### src/rtl/bus_dma_reader.sv
// bus_dma_reader: bus initiator that fetches a block of words from RAM into a show-ahead sample FIFO
// Ports: clk50MHz / reset_L  clock and asynchronous active-low reset
//        start, base_addr, word_count  launch a transfer; busy, done, err  transfer status
//        bus_req, bus_ack, bus_ctrl_*, bus_data_*  one BusController master slot
//        sample_data, sample_valid, sample_ready, fifo_level  consumer side of the FIFO
module bus_dma_reader #(
  parameter int A_WIDTH    = 32,
  parameter int D_WIDTH    = 32,
  parameter int C_WIDTH    = 8,
  parameter int FIFO_DEPTH = 16,
  parameter int BURST_LEN  = 4,
  parameter int TIMEOUT    = 255
) (
  input  logic                        clk50MHz,
  input  logic                        reset_L,
  input  logic                        start,
  input  logic [A_WIDTH-1:0]          base_addr,
  input  logic [15:0]                 word_count,
  output logic                        busy,
  output logic                        done,
  output logic                        err,
  output logic                        bus_req,
  input  logic                        bus_ack,
  input  logic [C_WIDTH-1:0]          bus_ctrl_in,
  input  logic [D_WIDTH-1:0]          bus_data_in,
  output logic [C_WIDTH-1:0]          bus_ctrl_out,
  output logic [D_WIDTH-1:0]          bus_data_out,
  output logic [D_WIDTH-1:0]          sample_data,
  output logic                        sample_valid,
  input  logic                        sample_ready,
  output logic [$clog2(FIFO_DEPTH):0] fifo_level
);
  localparam int P_WIDTH = $clog2(FIFO_DEPTH);
  localparam int L_WIDTH = P_WIDTH + 1;
  localparam int T_WIDTH = $clog2(TIMEOUT + 1);
  typedef enum logic [2:0] {IDLE, REQ, CMD, DATA, GAP, DONE} state_t;
  state_t state, state_nx;
  logic [A_WIDTH-1:0] addr;
  logic [15:0] rem;
  logic [6:0] n, beats;
  logic [T_WIDTH-1:0] idle;
  logic fifo_ok, beat, last, abort, pop;
  logic [D_WIDTH-1:0] mem [FIFO_DEPTH];
  logic [P_WIDTH-1:0] wr_ptr, rd_ptr;
  // n stays constant for a whole tenure because rem only changes on the last beat
  always_comb begin
    n = (rem >= 16'(BURST_LEN)) ? 7'(BURST_LEN) : rem[6:0];
    // requesting only when n free slots exist reserves room for the whole burst
    fifo_ok = FIFO_DEPTH - 32'(fifo_level) >= 32'(n);
    beat = (state == DATA) && bus_ack && (bus_ctrl_in == C_WIDTH'(8'h80));
    last = beat && (beats + 7'd1 == n);
    abort = (state == DATA) && (!bus_ack || (!beat && 32'(idle) + 32'd1 >= 32'(TIMEOUT)));
    pop = sample_valid && sample_ready;
  end
  always_comb begin
    state_nx = state;
    bus_req = 1'b0;
    bus_ctrl_out = '0;
    bus_data_out = '0;
    case (state)
      IDLE: state_nx = start ? ((word_count == 16'd0) ? DONE : REQ) : IDLE;
      REQ: begin
        bus_req = fifo_ok;
        state_nx = (fifo_ok && bus_ack) ? CMD : REQ;
      end
      CMD: begin
        bus_req = 1'b1;
        bus_ctrl_out = {2'b01, (C_WIDTH-2)'(n - 7'd1)};
        bus_data_out = D_WIDTH'(addr);
        state_nx = DATA;
      end
      DATA: begin
        bus_req = 1'b1;
        state_nx = abort ? DONE : (last ? GAP : DATA);
      end
      // one cycle with bus_req low lets the arbiter rotate to another master
      GAP: state_nx = (rem != 16'd0) ? REQ : DONE;
      DONE: state_nx = IDLE;
      default: state_nx = IDLE;
    endcase
  end
  assign busy = state != IDLE;
  assign done = state == DONE;
  assign sample_valid = fifo_level != '0;
  assign sample_data = sample_valid ? mem[rd_ptr] : '0;
  always_ff @(posedge clk50MHz or negedge reset_L) begin
    if (!reset_L) begin
      state <= IDLE;
      addr <= '0;
      rem <= '0;
      beats <= '0;
      idle <= '0;
      err <= 1'b0;
    end else begin
      state <= state_nx;
      if (state == IDLE && start) begin
        addr <= base_addr;
        rem <= word_count;
        err <= 1'b0;
      end
      if (state == CMD) begin
        beats <= '0;
        idle <= '0;
      end
      if (beat) begin
        beats <= beats + 7'd1;
        idle <= '0;
      end else if (state == DATA) idle <= idle + 1'b1;
      if (last) begin
        addr <= addr + A_WIDTH'({n, 2'b00});
        rem <= rem - 16'(n);
      end
      if (abort) err <= 1'b1;
    end
  end
  always_ff @(posedge clk50MHz or negedge reset_L) begin
    if (!reset_L) begin
      wr_ptr <= '0;
      rd_ptr <= '0;
      fifo_level <= '0;
    end else begin
      if (beat) wr_ptr <= wr_ptr + 1'b1;
      if (pop) rd_ptr <= rd_ptr + 1'b1;
      fifo_level <= fifo_level + L_WIDTH'(beat) - L_WIDTH'(pop);
    end
  end
  always_ff @(posedge clk50MHz) begin
    if (beat) mem[wr_ptr] <= bus_data_in;
  end
endmodule

### config.mk
export PLATFORM = ihp-sg13g2
export DESIGN_NAME = bus_dma_reader
export DESIGN_NICKNAME = d
export VERILOG_FILES = /design/src/rtl/bus_dma_reader.sv
export SDC_FILE = /design/constraint.sdc
export NUM_CORES = 1
export LEC_CHECK = 0
export ABC_AREA = 1
export BUFFER_PORTS_ARGS = -buffer_cell sg13g2_buf_2
export CORE_ASPECT_RATIO = 1.4
export CORE_MARGIN = 22
export CORE_UTILIZATION = 59
export DETAILED_ROUTE_END_ITERATION = 6
export PLACE_DENSITY = 0.87
export SYNTH_ARGS = -nofsm -noshare
export SYNTH_HDL_FRONTEND = slang
export SYNTH_SLANG_ARGS = --single-unit
### constraint.sdc
create_clock -name clk50MHz -period 5.85 [get_ports clk50MHz]
set_input_delay 1.17 -clock clk50MHz [delete_from_list [all_inputs] [get_ports clk50MHz]]
set_output_delay 1.17 -clock clk50MHz [all_outputs]
set_load 0.005 [all_outputs]
==> results of run 1 <==
logic make-up after synthesis:
group,Yosys count
mux,5
flops,592
other cells,2
simple gates,1450
xor+xnor,37
compound gates,792
buf+inv,426
power by group through the flow:
stage                     Clock, W  Combinational (W)  Sequential [W]
after floorplan                  0            0.00162         0.00589
after global placement           0            0.00250         0.00594
after detailed placement         0            0.00255         0.00595
after CTS                  0.00362            0.00260         0.00591
after global routing       0.00376            0.00290         0.00592
final                      0.00362            0.00262         0.00591
layout by cell type, fill, tap and decap left out:
cell type,netlist,final
a21o_1,7,7
tielo,1,1
nor2_2,6,6
nor3_1,13,13
buf_1,282,394
inv_2,1,1
a21oi_1,126,126
nand2_2,3,3
a21oi_2,1,1
a22oi_1,82,82
a221oi_1,4,4
tiehi,1,512
and4_1,1,1
nor3_2,6,6
nand3b_1,8,8
or2_1,1,1
mux2_1,5,5
buf_2,1,173
nand2_1,684,684
xnor2_1,30,30
inv_1,132,132
buf_16,0,97
nand4_1,4,4
nor2b_1,15,15
nor2b_2,3,3
o21ai_1,572,572
nor4_1,11,11
nor2_1,84,84
xor2_1,7,7
and2_1,3,3
nand3_1,356,356
dfrbpq_1,592,592
nand2b_1,252,252
cell type report:
type / count / area [um2] / area share [%]
clock buffer: 97 / 4400 / 7.08
inverter: 133 / 726 / 1.17
multi-input combinational: 2284 / 19900 / 32.0
sequential: 592 / 29000 / 46.6
tie: 513 / 3720 / 5.99
timing repair buffer: 567 / 4430 / 7.12
worst min path at each step:
stage,startpoint,to,depth (start not counted)
2_1_floorplan,mem[0][0],mem[0][0],2
3_3_place_gp,mem[9][12],mem[9][12],2
3_5_place_dp,mem[9][31],mem[9][31],2
4_1_cts,mem[9][31],mem[9][31],2
5_1_grt,mem[4][22],mem[4][22],2
6_report,mem[9][18],mem[9][18],2
per-stage QoR:
step           utilization [%]  cell area, um2  std cells  total power, W  hold WS (ns)
2_1_floorplan                -           55600       3815         0.00751         0.266
3_3_place_gp              66.4           57800       4089         0.00844         0.274
3_5_place_dp              66.4           57800       4089         0.00849         0.279
4_1_cts                   71.5           62200       4186          0.0121         0.286
5_1_grt                   71.5           62200       4186          0.0126         0.297
6_report                  71.5           62200       4186          0.0121         0.286
flip-flops by register name (all words and copies together), names as in the netlist:
| name | count |
|---|---|
| idle | 8 |
| state | 3 |
| err | 1 |
| rem | 16 |
| addr | 32 |
| wr_ptr | 4 |
| beats | 7 |
| mem | 512 |
| rd_ptr | 4 |
| fifo_level | 5 |
critical path: stages (launching register included):
cell	delay [ns]
dfrbpq_1	0.19
inv_1	0.12
nor2_1	0.32
buf_1	0.22
buf_1	0.21
buf_1	0.19
buf_1	0.21
a22oi_1	0.11
nand3_1	0.06
nand3_1	0.11
a21oi_1	0.23
buf_2	0.14
metal layers:
| metal | vias up | track usage, % | routed length [um] |
|---|---|---|---|
| Metal5 | - | 0 | 154 |
| Metal4 | 17 | 0.944 | 9550 |
| Metal3 | 1348 | 18.5 | 47100 |
| Metal2 | 12000 | 33.2 | 58200 |
| Metal1 | 12700 | - | - |
==> qor.csv, run 1 <==
metric,value,unit
Max-slew headroom,79.4,%
Placement Setup Slack,2.47,ns
GRT Total Usage,12.8,%
Worst R2R Start,rem[11],
Clock Latency Late Sink,0.32,ns
Die Wd,295,um
DR DRC count,0,
max-fanout violation count,1,
Setup Viol. Count Final,0,
"Seq/Total Area, Yosys",55.9,%
worst slew pin tran,0.517,ns
drt first pass iters,5,
1st-iter DRT viols,2089,
"top cells by area, synth","dfrbpq_1 (56%), o21ai_1 (10%), nand2_1 (9.6%)",
Critical Path Sink,sample_data[4],
worst hold path type,flip-flop to flip-flop,
Max VDD drop,13.3,mV
CTS Buffer Depth,3,
clock share of power,29.8,%
failing checks,fanout limit,
Flop pwr share,48.6,%
P per Cell Area,195,mW/mm2
"count leader, synth",nand2_1,
via count,26100,
min cycle time layout,3.62,ns
fin nets,4275,
postcts setup bufs,0,
combinational power share,21.6,%
Synth Instances,3304,
leakage power,1940,nW
cts repair resizes,0,
FMAX,0.276,GHz
fin. max-slew vios,0,
routability cong.,0.508,
"CTS clk-pin slew, worst paths",0.02,ns
simple-gate area share of the yosys netlist,22.9,%
main combinational cell family by area after synthesis,simple AND/OR/NAND/NOR gates,
Total Wirelength,115000,um
largest net degree at the start of global routing,17,
Final WS setup,2.23,ns
synth-to-layout area growth,19.9,%
io pins,175,
"Hold-fix buffers, CTS",0,
sw power,0.00307,W
CP Class,flip-flop to output pin,
Syn Area/Cell,15.7,um2
H-tree depth,4,
ys flop type,dfrbpq_1,
TritonCTS buffer count,91,
fraction of layout instances using a drive strength above 1,6.93,%
status,"complete, but fails checks",
# diodes,0,
P_int,0.00908,W
YS warnings,1,
CP startpoint kind,flip-flop,
DR vias/cell,6.23,
RSZ-0062 raised after global routing,no,
clock sinks,592,
arrival time of the worst setup path,2.45,ns
crit path launch,rd_ptr[1],
reg2reg end,addr[31],
Root Buffer Master,buf_16,
max cap viols,0,
vias in the first global route,25100,
R2R Setup Slk,2.54,ns
Die ar.,0.116,mm2
IO buf count,173,
per-cell routed wire length,27.5,um
Starting Density,59.6,%
# Taps,0,
Synth top area share,55.9,%
DP HPWL,84700,um
crit share post-route,61.9,%
Synth Register Bits,592,
Worst Reg2Reg Path Length in Cells,22,
critical path data required time,4.68,ns
synth cell count leaders,"nand2_1 (684), dfrbpq_1 (592), o21ai_1 (572), nand3_1 (356), buf_1 (282)",
core box area,0.0870,mm2
setup_tns,0,ns
post-synth cell types,34,
die span in y,395,um
XOR/XNOR Fraction of Synth Area,1.04,%
row cnt,92,
initial antenna violation count,0,
Compound-Gate Fraction of Synth Area,14.2,%
endpoints failing hold,0,
Clock Skew,0.00765,ns
switching share of power,25.3,%
Fillers,3859,
Setup crit end kind,output pin,
synthesized area,0.0519,mm2
first-pass GRT wire length,176000,um
Congestion Overflow GR,0,
CP Max Fanout,8,
TritonCTS clock tree,built,
mux contribution to synthesized area,0.175,%
leading area contributor after synthesis,dfrbpq_1,
post-route ant nets,0,
No activity file was read; power rests on OpenSTA's default activity.
==> inputs of run 2 (changes only) <==
Clock period 5.85 ns to 3.65 ns, I/O delays scaled along.
==> run 2 against run 1 <==
Net effect:
- sequential cell count stayed put
- the flow still finishes with violations (fanout limit)
- register-to-register slack worse by 2.0 ns
- sequential power is 60% higher
- final area is 0.31% higher
- worst setup slack worse by 1.7 ns
- first-iteration DRC count is 0.81% lower
- global-route usage is 0.066 points higher
- non-clock buffer count is 20 higher
- cell count is 0.48% higher
- via count is 0.15% higher
- hold slack worse by 0.0026 ns
- sequential share of layout area is 0.15 points lower
- critical path type is now flip-flop to flip-flop
==> qor.csv, run 2 (synthesis results as in run 1) <==
metric,value,unit,change
vias in the first global route,25300,,+0.67%
combinational power share,21.8,%,+0.2 points
1st-iter DRT viols,2072,,-0.81%
failing checks,fanout limit,,
fraction of layout instances using a drive strength above 1,7.39,%,+0.47 points
Final WS setup,0.547,ns,-1.68 ns
max FFs per register,512,,unchanged
critical path data required time,3.85,ns,-0.83 ns
Congestion Overflow GR,0,,unchanged
first-pass GRT wire length,177000,um,+0.88%
core box area,0.0870,mm2,unchanged
buffer and inverter count on the worst path,0,,-6
CP Class,flip-flop to flip-flop,,
Biggest register,mem,,
per-cell routed wire length,27.4,um,-0.11%
reg2reg end,addr[29],,
GRT Total Usage,12.8,%,+0.066 points
worst hold path type,flip-flop to flip-flop,,
synth-to-layout area growth,20.3,%,
CTS Buffer Depth,3,,unchanged
DR vias/cell,6.20,,-0.33%
CP Max Fanout,5,,-3
cts repair resizes,0,,unchanged
Pwr Total,0.0195,W,+61%
drt first pass iters,5,,unchanged
Die Wd,295,um,unchanged
leakage power,1920,nW,-0.83%
row cnt,92,,unchanged
"Hold-fix buffers, CTS",0,,unchanged
Regs by FF count,"mem (512), addr (32), rem (16)",,
# diodes,0,,unchanged
Starting Density,59.6,%,unchanged
CP startpoint kind,flip-flop,,
DP HPWL,84500,um,-0.25%
Clock Skew,0.0142,ns,+0.00650 ns
die span in y,395,um,unchanged
Area after DPL,0.0580,mm2,+0.34%
Fillers,3847,,-0.31%
H-tree depth,4,,unchanged
Metal4 routed WL,9490,um,-0.59%
Worst Reg2Reg Path Length in Cells,21,,-4.5%
routability cong.,0.508,,about the same
slowest CP cell,nand4_1,,
Metal3 wire len,47100,um,about the same
wire length on Metal2,58800,um,+0.96%
"commonest non-fill, non-tap cell in the layout",nand2_1,,
P_int,0.0146,W,+60%
Die ar.,0.116,mm2,unchanged
via count,26100,,+0.15%
status,"complete, but fails checks",,
DR DRC count,0,,unchanged
P per Cell Area,313,mW/mm2,+60%
RSZ-0062 raised after global routing,no,,
Root Buffer Master,buf_16,,
Max-slew headroom,68.3,%,-11 points
worst hold path depth,2,,unchanged
Hold Crit Start,mem[12][31],,
most frequent CP cell,nand3_1,,
postcts setup bufs,0,,unchanged
# Taps,0,,unchanged
clock sinks,592,,unchanged
io pins,175,,unchanged
min cycle time layout,3.10,ns,
FMAX,0.322,GHz,
Crit path max-delay family,simple AND/OR/NAND/NOR gates,,
Setup crit end kind,flip-flop,,
clock share of power,29.8,%,about the same
fin. max-slew vios,0,,unchanged
Hold EP,mem[12][31],,
"slowest stage delay, CP",0.29,ns,-0.03 ns
max-fanout violation count,1,,unchanged
worst slew pin tran,0.794,ns,+0.276 ns
TritonCTS clock tree,built,,
max cap viols,0,,unchanged
highest metal used,Metal5,,
Placement Setup Slack,0.654,ns,-1.82 ns
arrival time of the worst setup path,3.31,ns,+0.86 ns
design area,0.0624,mm2,+0.31%
Setup Viol. Count Final,0,,unchanged
post-route ant nets,0,,unchanged
Worst R2R Start,rem[7],,
setup_tns,0,ns,unchanged
post-layout util,71.7,%,+0.22 points
IO buf count,173,,unchanged
crit share post-route,85.0,%,
endpoints failing hold,0,,unchanged
sw power,0.00495,W,+61%
most frequent cells in the layout,"nand2_1 (684), dfrbpq_1 (592), o21ai_1 (572), tiehi (512), buf_1 (393)",,
crit path launch,rem[7],,
"CTS clk-pin slew, worst paths",0.02,ns,about the same
Total Wirelength,115000,um,+0.36%
Max VDD drop,9.35,mV,-30%
Clock Latency Late Sink,0.33,ns,about the same
TritonCTS buffer count,91,,unchanged
CP cell instances,nor2_1 > nand2_1 > nor2_2 > nand3_1 > nand2_1 > a21oi_2 > nor2b_2 > nor2b_2 > nor3_2 > nand4_1 > nor3_2 > nand4_1 > nor3_2 > nand3_1 > nor3_2 > nand3_1 > nor2_2 > nand3_1 > nand2_1 > nand3_1 > nand2_1,,
switching share of power,25.4,%,+0.14 points
largest net degree at the start of global routing,17,,unchanged
Flop pwr share,48.5,%,about the same
fin nets,4295,,+0.47%
R2R Setup Slk,0.55,ns,-1.99 ns
initial antenna violation count,0,,unchanged
## run 2: cell types whose count changed in the layout (fill, tap and decap cells not counted), sizes merged
cell | previous run | this run
buf | 664 | 684
## run 2: worst reg2reg max path, stage by stage (launching register included)
cell and delay (ns):
dfrbpq_1 0.18, nor2_1 0.10, nand2_1 0.10, nor2_2 0.10
nand3_1 0.19, nand2_1 0.11, a21oi_2 0.09, nor2b_2 0.07
nor2b_2 0.06, nor3_2 0.14, nand4_1 0.29, nor3_2 0.17
nand4_1 0.25, nor3_2 0.15, nand3_1 0.20, nor3_2 0.14
nand3_1 0.24, nor2_2 0.13, nand3_1 0.12, nand2_1 0.05
nand3_1 0.07, nand2_1 0.04
## run 2: layout make-up
cell class | count | area [um2] | area share (%)
clock buffer | 97 | 4400 | 7.05
sequential | 592 | 29000 | 46.5
inverter | 133 | 726 | 1.16
multi-input combinational | 2284 | 19900 | 31.9
tie | 513 | 3720 | 5.97
timing repair buffer | 587 | 4620 | 7.41
## run 2: stage by stage
step                hold slack (ns)  std cells
floorplan                     0.266       3815
global placement              0.274       4109
detailed placement            0.279       4109
CTS                           0.286       4206
global route                  0.298       4206
finish                        0.283       4206
## run 2: power by group through the flow
stage                     clock network (W)  logic [W]  registers (W)
after detailed placement                  0    0.00413        0.00953
after global placement                    0    0.00406        0.00951
after global routing                0.00604    0.00470        0.00949
after floorplan                           0    0.00260        0.00944
final                               0.00580    0.00424        0.00946
after CTS                           0.00580    0.00420        0.00946
## run 2: per-layer routing
metal   vias up  track usage [%]
Metal1    12800                -
Metal2    12000             33.6
Metal3     1318             18.4
Metal4       14            0.937
Metal5        -                0
## run 2: worst max path at each step
stage	end	depth (start not counted)	slack, ns
2_1_floorplan	addr[31]	26	1.24
3_3_place_gp	addr[31]	21	0.79
3_5_place_dp	addr[29]	21	0.65
4_1_cts	addr[31]	21	0.59
5_1_grt	addr[31]	21	0.15
6_report	addr[29]	21	0.55
==> inputs of run 3 (changes only) <==
Settings changed: CORE_UTILIZATION 59 to 30, PLACE_DENSITY 0.87 to 0.52.
==> run 3 against run 2 <==
Net effect:
- the run still ends with fanout limit unresolved
- via count fell by 6.3%
- highest routed layer is now Metal4
- clock power rose by 2%
- largest cell class unchanged
- register-to-register slack got worse by 0.06 ns
==> qor.csv, run 3 (synthesis results as in run 1) <==
metric,value,unit,change
P_int,0.0146,W,+0.15%
min cycle time layout,3.17,ns,+0.0624 ns
IO buf count,173,,unchanged
post-route ant nets,0,,unchanged
max FFs per register,512,,unchanged
"slowest stage delay, CP",0.29,ns,about the same
endpoints failing hold,0,,unchanged
leakage power,7060,nW,+270%
CP startpoint kind,flip-flop,,
"Hold-fix buffers, CTS",0,,unchanged
reg2reg end,addr[31],,
cts repair resizes,0,,unchanged
Hold Crit Start,mem[9][12],,
P per Cell Area,315,mW/mm2,+0.74%
status,"complete, but fails checks",,
die span in y,536,um,+36%
H-tree depth,4,,unchanged
Biggest register,mem,,
most frequent CP cell,nor3_2,,
TritonCTS buffer count,91,,unchanged
crit share post-route,86.7,%,+1.7 points
Starting Density,30.3,%,-29 points
Setup crit end kind,flip-flop,,
row cnt,129,,+40%
first-pass GRT wire length,185000,um,+4.0%
Clock Skew,0.0141,ns,-0.0000331 ns
# diodes,0,,unchanged
via count,24500,,-6.3%
per-cell routed wire length,29.6,um,+8.0%
drt first pass iters,5,,unchanged
initial antenna violation count,1,,+1
clock sinks,592,,unchanged
Worst Reg2Reg Path Length in Cells,21,,unchanged
worst hold slack,0.282,ns,-0.00146 ns
vias in the first global route,25000,,-0.83%
slowest CP cell,nand4_1,,
failing checks,fanout limit,,
worst slew pin tran,0.993,ns,+0.199 ns
sw power,0.00509,W,+2.8%
fin. max-slew vios,0,,unchanged
worst hold path depth,2,,unchanged
routability cong.,0.497,,-2.2%
Clock Latency Late Sink,0.35,ns,+0.02 ns
CP Max Fanout,5,,unchanged
setup_tns,0,ns,unchanged
DR DRC count,0,,unchanged
combinational power share,22.0,%,+0.2 points
CTS Buffer Depth,3,,unchanged
Setup Viol. Count Final,0,,unchanged
largest net degree at the start of global routing,17,,unchanged
post-layout util,36.5,%,-35 points
placed cells,4112,,+0.073%
Total Wirelength,125000,um,+8.0%
GRT Total Usage,7.55,%,-5.3 points
core box area,0.171,mm2,+97%
post-route insts no fill,4209,,+0.071%
synth-to-layout area growth,20.4,%,
max cap viols,0,,unchanged
TritonCTS clock tree,built,,
1st-iter DRT viols,1050,,-49%
max-fanout violation count,1,,unchanged
# Taps,0,,unchanged
RSZ-0062 raised after global routing,no,,
arrival time of the worst setup path,3.39,ns,+0.08 ns
io pins,175,,unchanged
CP Class,flip-flop to flip-flop,,
"commonest non-fill, non-tap cell in the layout",nand2_1,,
fin nets,4298,,+0.070%
postcts setup bufs,0,,unchanged
switching share of power,25.9,%,+0.48 points
CP cell instances,nor2_1 > nand2_1 > nor2_2 > nand3_1 > nand2_1 > a21oi_2 > nor2b_2 > nor2b_2 > nor3_2 > nand4_1 > nor3_2 > nand4_1 > nor3_2 > nand3_1 > nor3_2 > nand3_1 > nor3_2 > nand2_2 > nand2_1 > nand3_1 > nand2_1,,
Max VDD drop,12.7,mV,+36%
Die Wd,395,um,+34%
worst hold path type,flip-flop to flip-flop,,
DR vias/cell,5.81,,-6.3%
Regs by FF count,"mem (512), addr (32), rem (16)",,
"CTS clk-pin slew, worst paths",0.03,ns,about the same
clock share of power,30.0,%,+0.2 points
DP HPWL,94600,um,+12%
Die ar.,0.212,mm2,+82%
FMAX,0.316,GHz,-2.0%
Max-slew headroom,60.4,%,-7.9 points
R2R Setup Slk,0.48,ns,-0.06 ns
Root Buffer Master,buf_16,,
Worst R2R Start,rem[7],,
Hold EP,mem[9][12],,
fraction of layout instances using a drive strength above 1,7.60,%,+0.21 points
buffer and inverter count on the worst path,0,,unchanged
most frequent cells in the layout,"nand2_1 (684), dfrbpq_1 (592), o21ai_1 (572), tiehi (512), buf_1 (387)",,
Flop pwr share,48.1,%,-0.4 points
Fillers,11000,,+190%
Congestion Overflow GR,0,,unchanged
Crit path max-delay family,simple AND/OR/NAND/NOR gates,,
critical path data required time,3.87,ns,+0.02 ns
[run 3: cell count changes in the layout (fill, tap and decap cells not counted), sizes merged]
cell  before  now
buf      684  687
[run 3: power by group through the flow]
| stage | clock network (W) | registers [W] | logic, W |
|---|---|---|---|
| global placement | 0 | 0.00952 | 0.00441 |
| finish | 0.00590 | 0.00946 | 0.00432 |
| CTS | 0.00597 | 0.00945 | 0.00442 |
| detailed placement | 0 | 0.00953 | 0.00440 |
| floorplan | 0 | 0.00944 | 0.00260 |
| global route | 0.00621 | 0.00948 | 0.00491 |
[run 3: layer usage]
layer | vias up | wire [um] | share of wire [%] | global-route usage (%)
Metal1 | 12800 | - | - | -
Metal2 | 11300 | 66600 | 53 | 18.3
Metal3 | 328 | 55900 | 45 | 12.4
Metal4 | 0 | 2160 | 1.7 | 0.0609
Metal5 | - | 0 | 0 | 0
[run 3: through the flow]
stage / power (W) / instance area [um2] / setup WS [ns]
final: 0.0197 / 62400 / 0.485
after global routing: 0.0206 / 62400 / 0.116
after global placement: 0.0139 / 58000 / 0.554
after detailed placement: 0.0139 / 58000 / 0.513
after CTS: 0.0198 / 62400 / 0.211
after floorplan: 0.0120 / 55600 / 1.24
[run 3: worst max path at each step]
stage | startpoint | end | slack (ns) | depth (start not counted)
floorplan | rem[11] | addr[31] | 1.24 | 26
global placement | rem[2] | addr[29] | 0.55 | 21
detailed placement | rem[7] | addr[31] | 0.51 | 21
CTS | fifo_level[1] | sample_data[11] | 0.21 | 8
global route | rem[7] | addr[29] | 0.12 | 21
finish | rem[7] | addr[31] | 0.48 | 21
[run 3: layout make-up]
type	instances	area (um2)	share of cell area, %
tie cells	513	3720	5.96
repair buffers	590	4690	7.51
inverters	133	726	1.16
clock buffers	97	4400	7.05
flip-flops and latches	592	29000	46.4
multi-input cells	2284	19900	31.9
[run 3: worst min-delay path, stage by stage, from the launching register on]
cell      delay [ns]
dfrbpq_1        0.17
nand2_1         0.04
o21ai_1         0.04
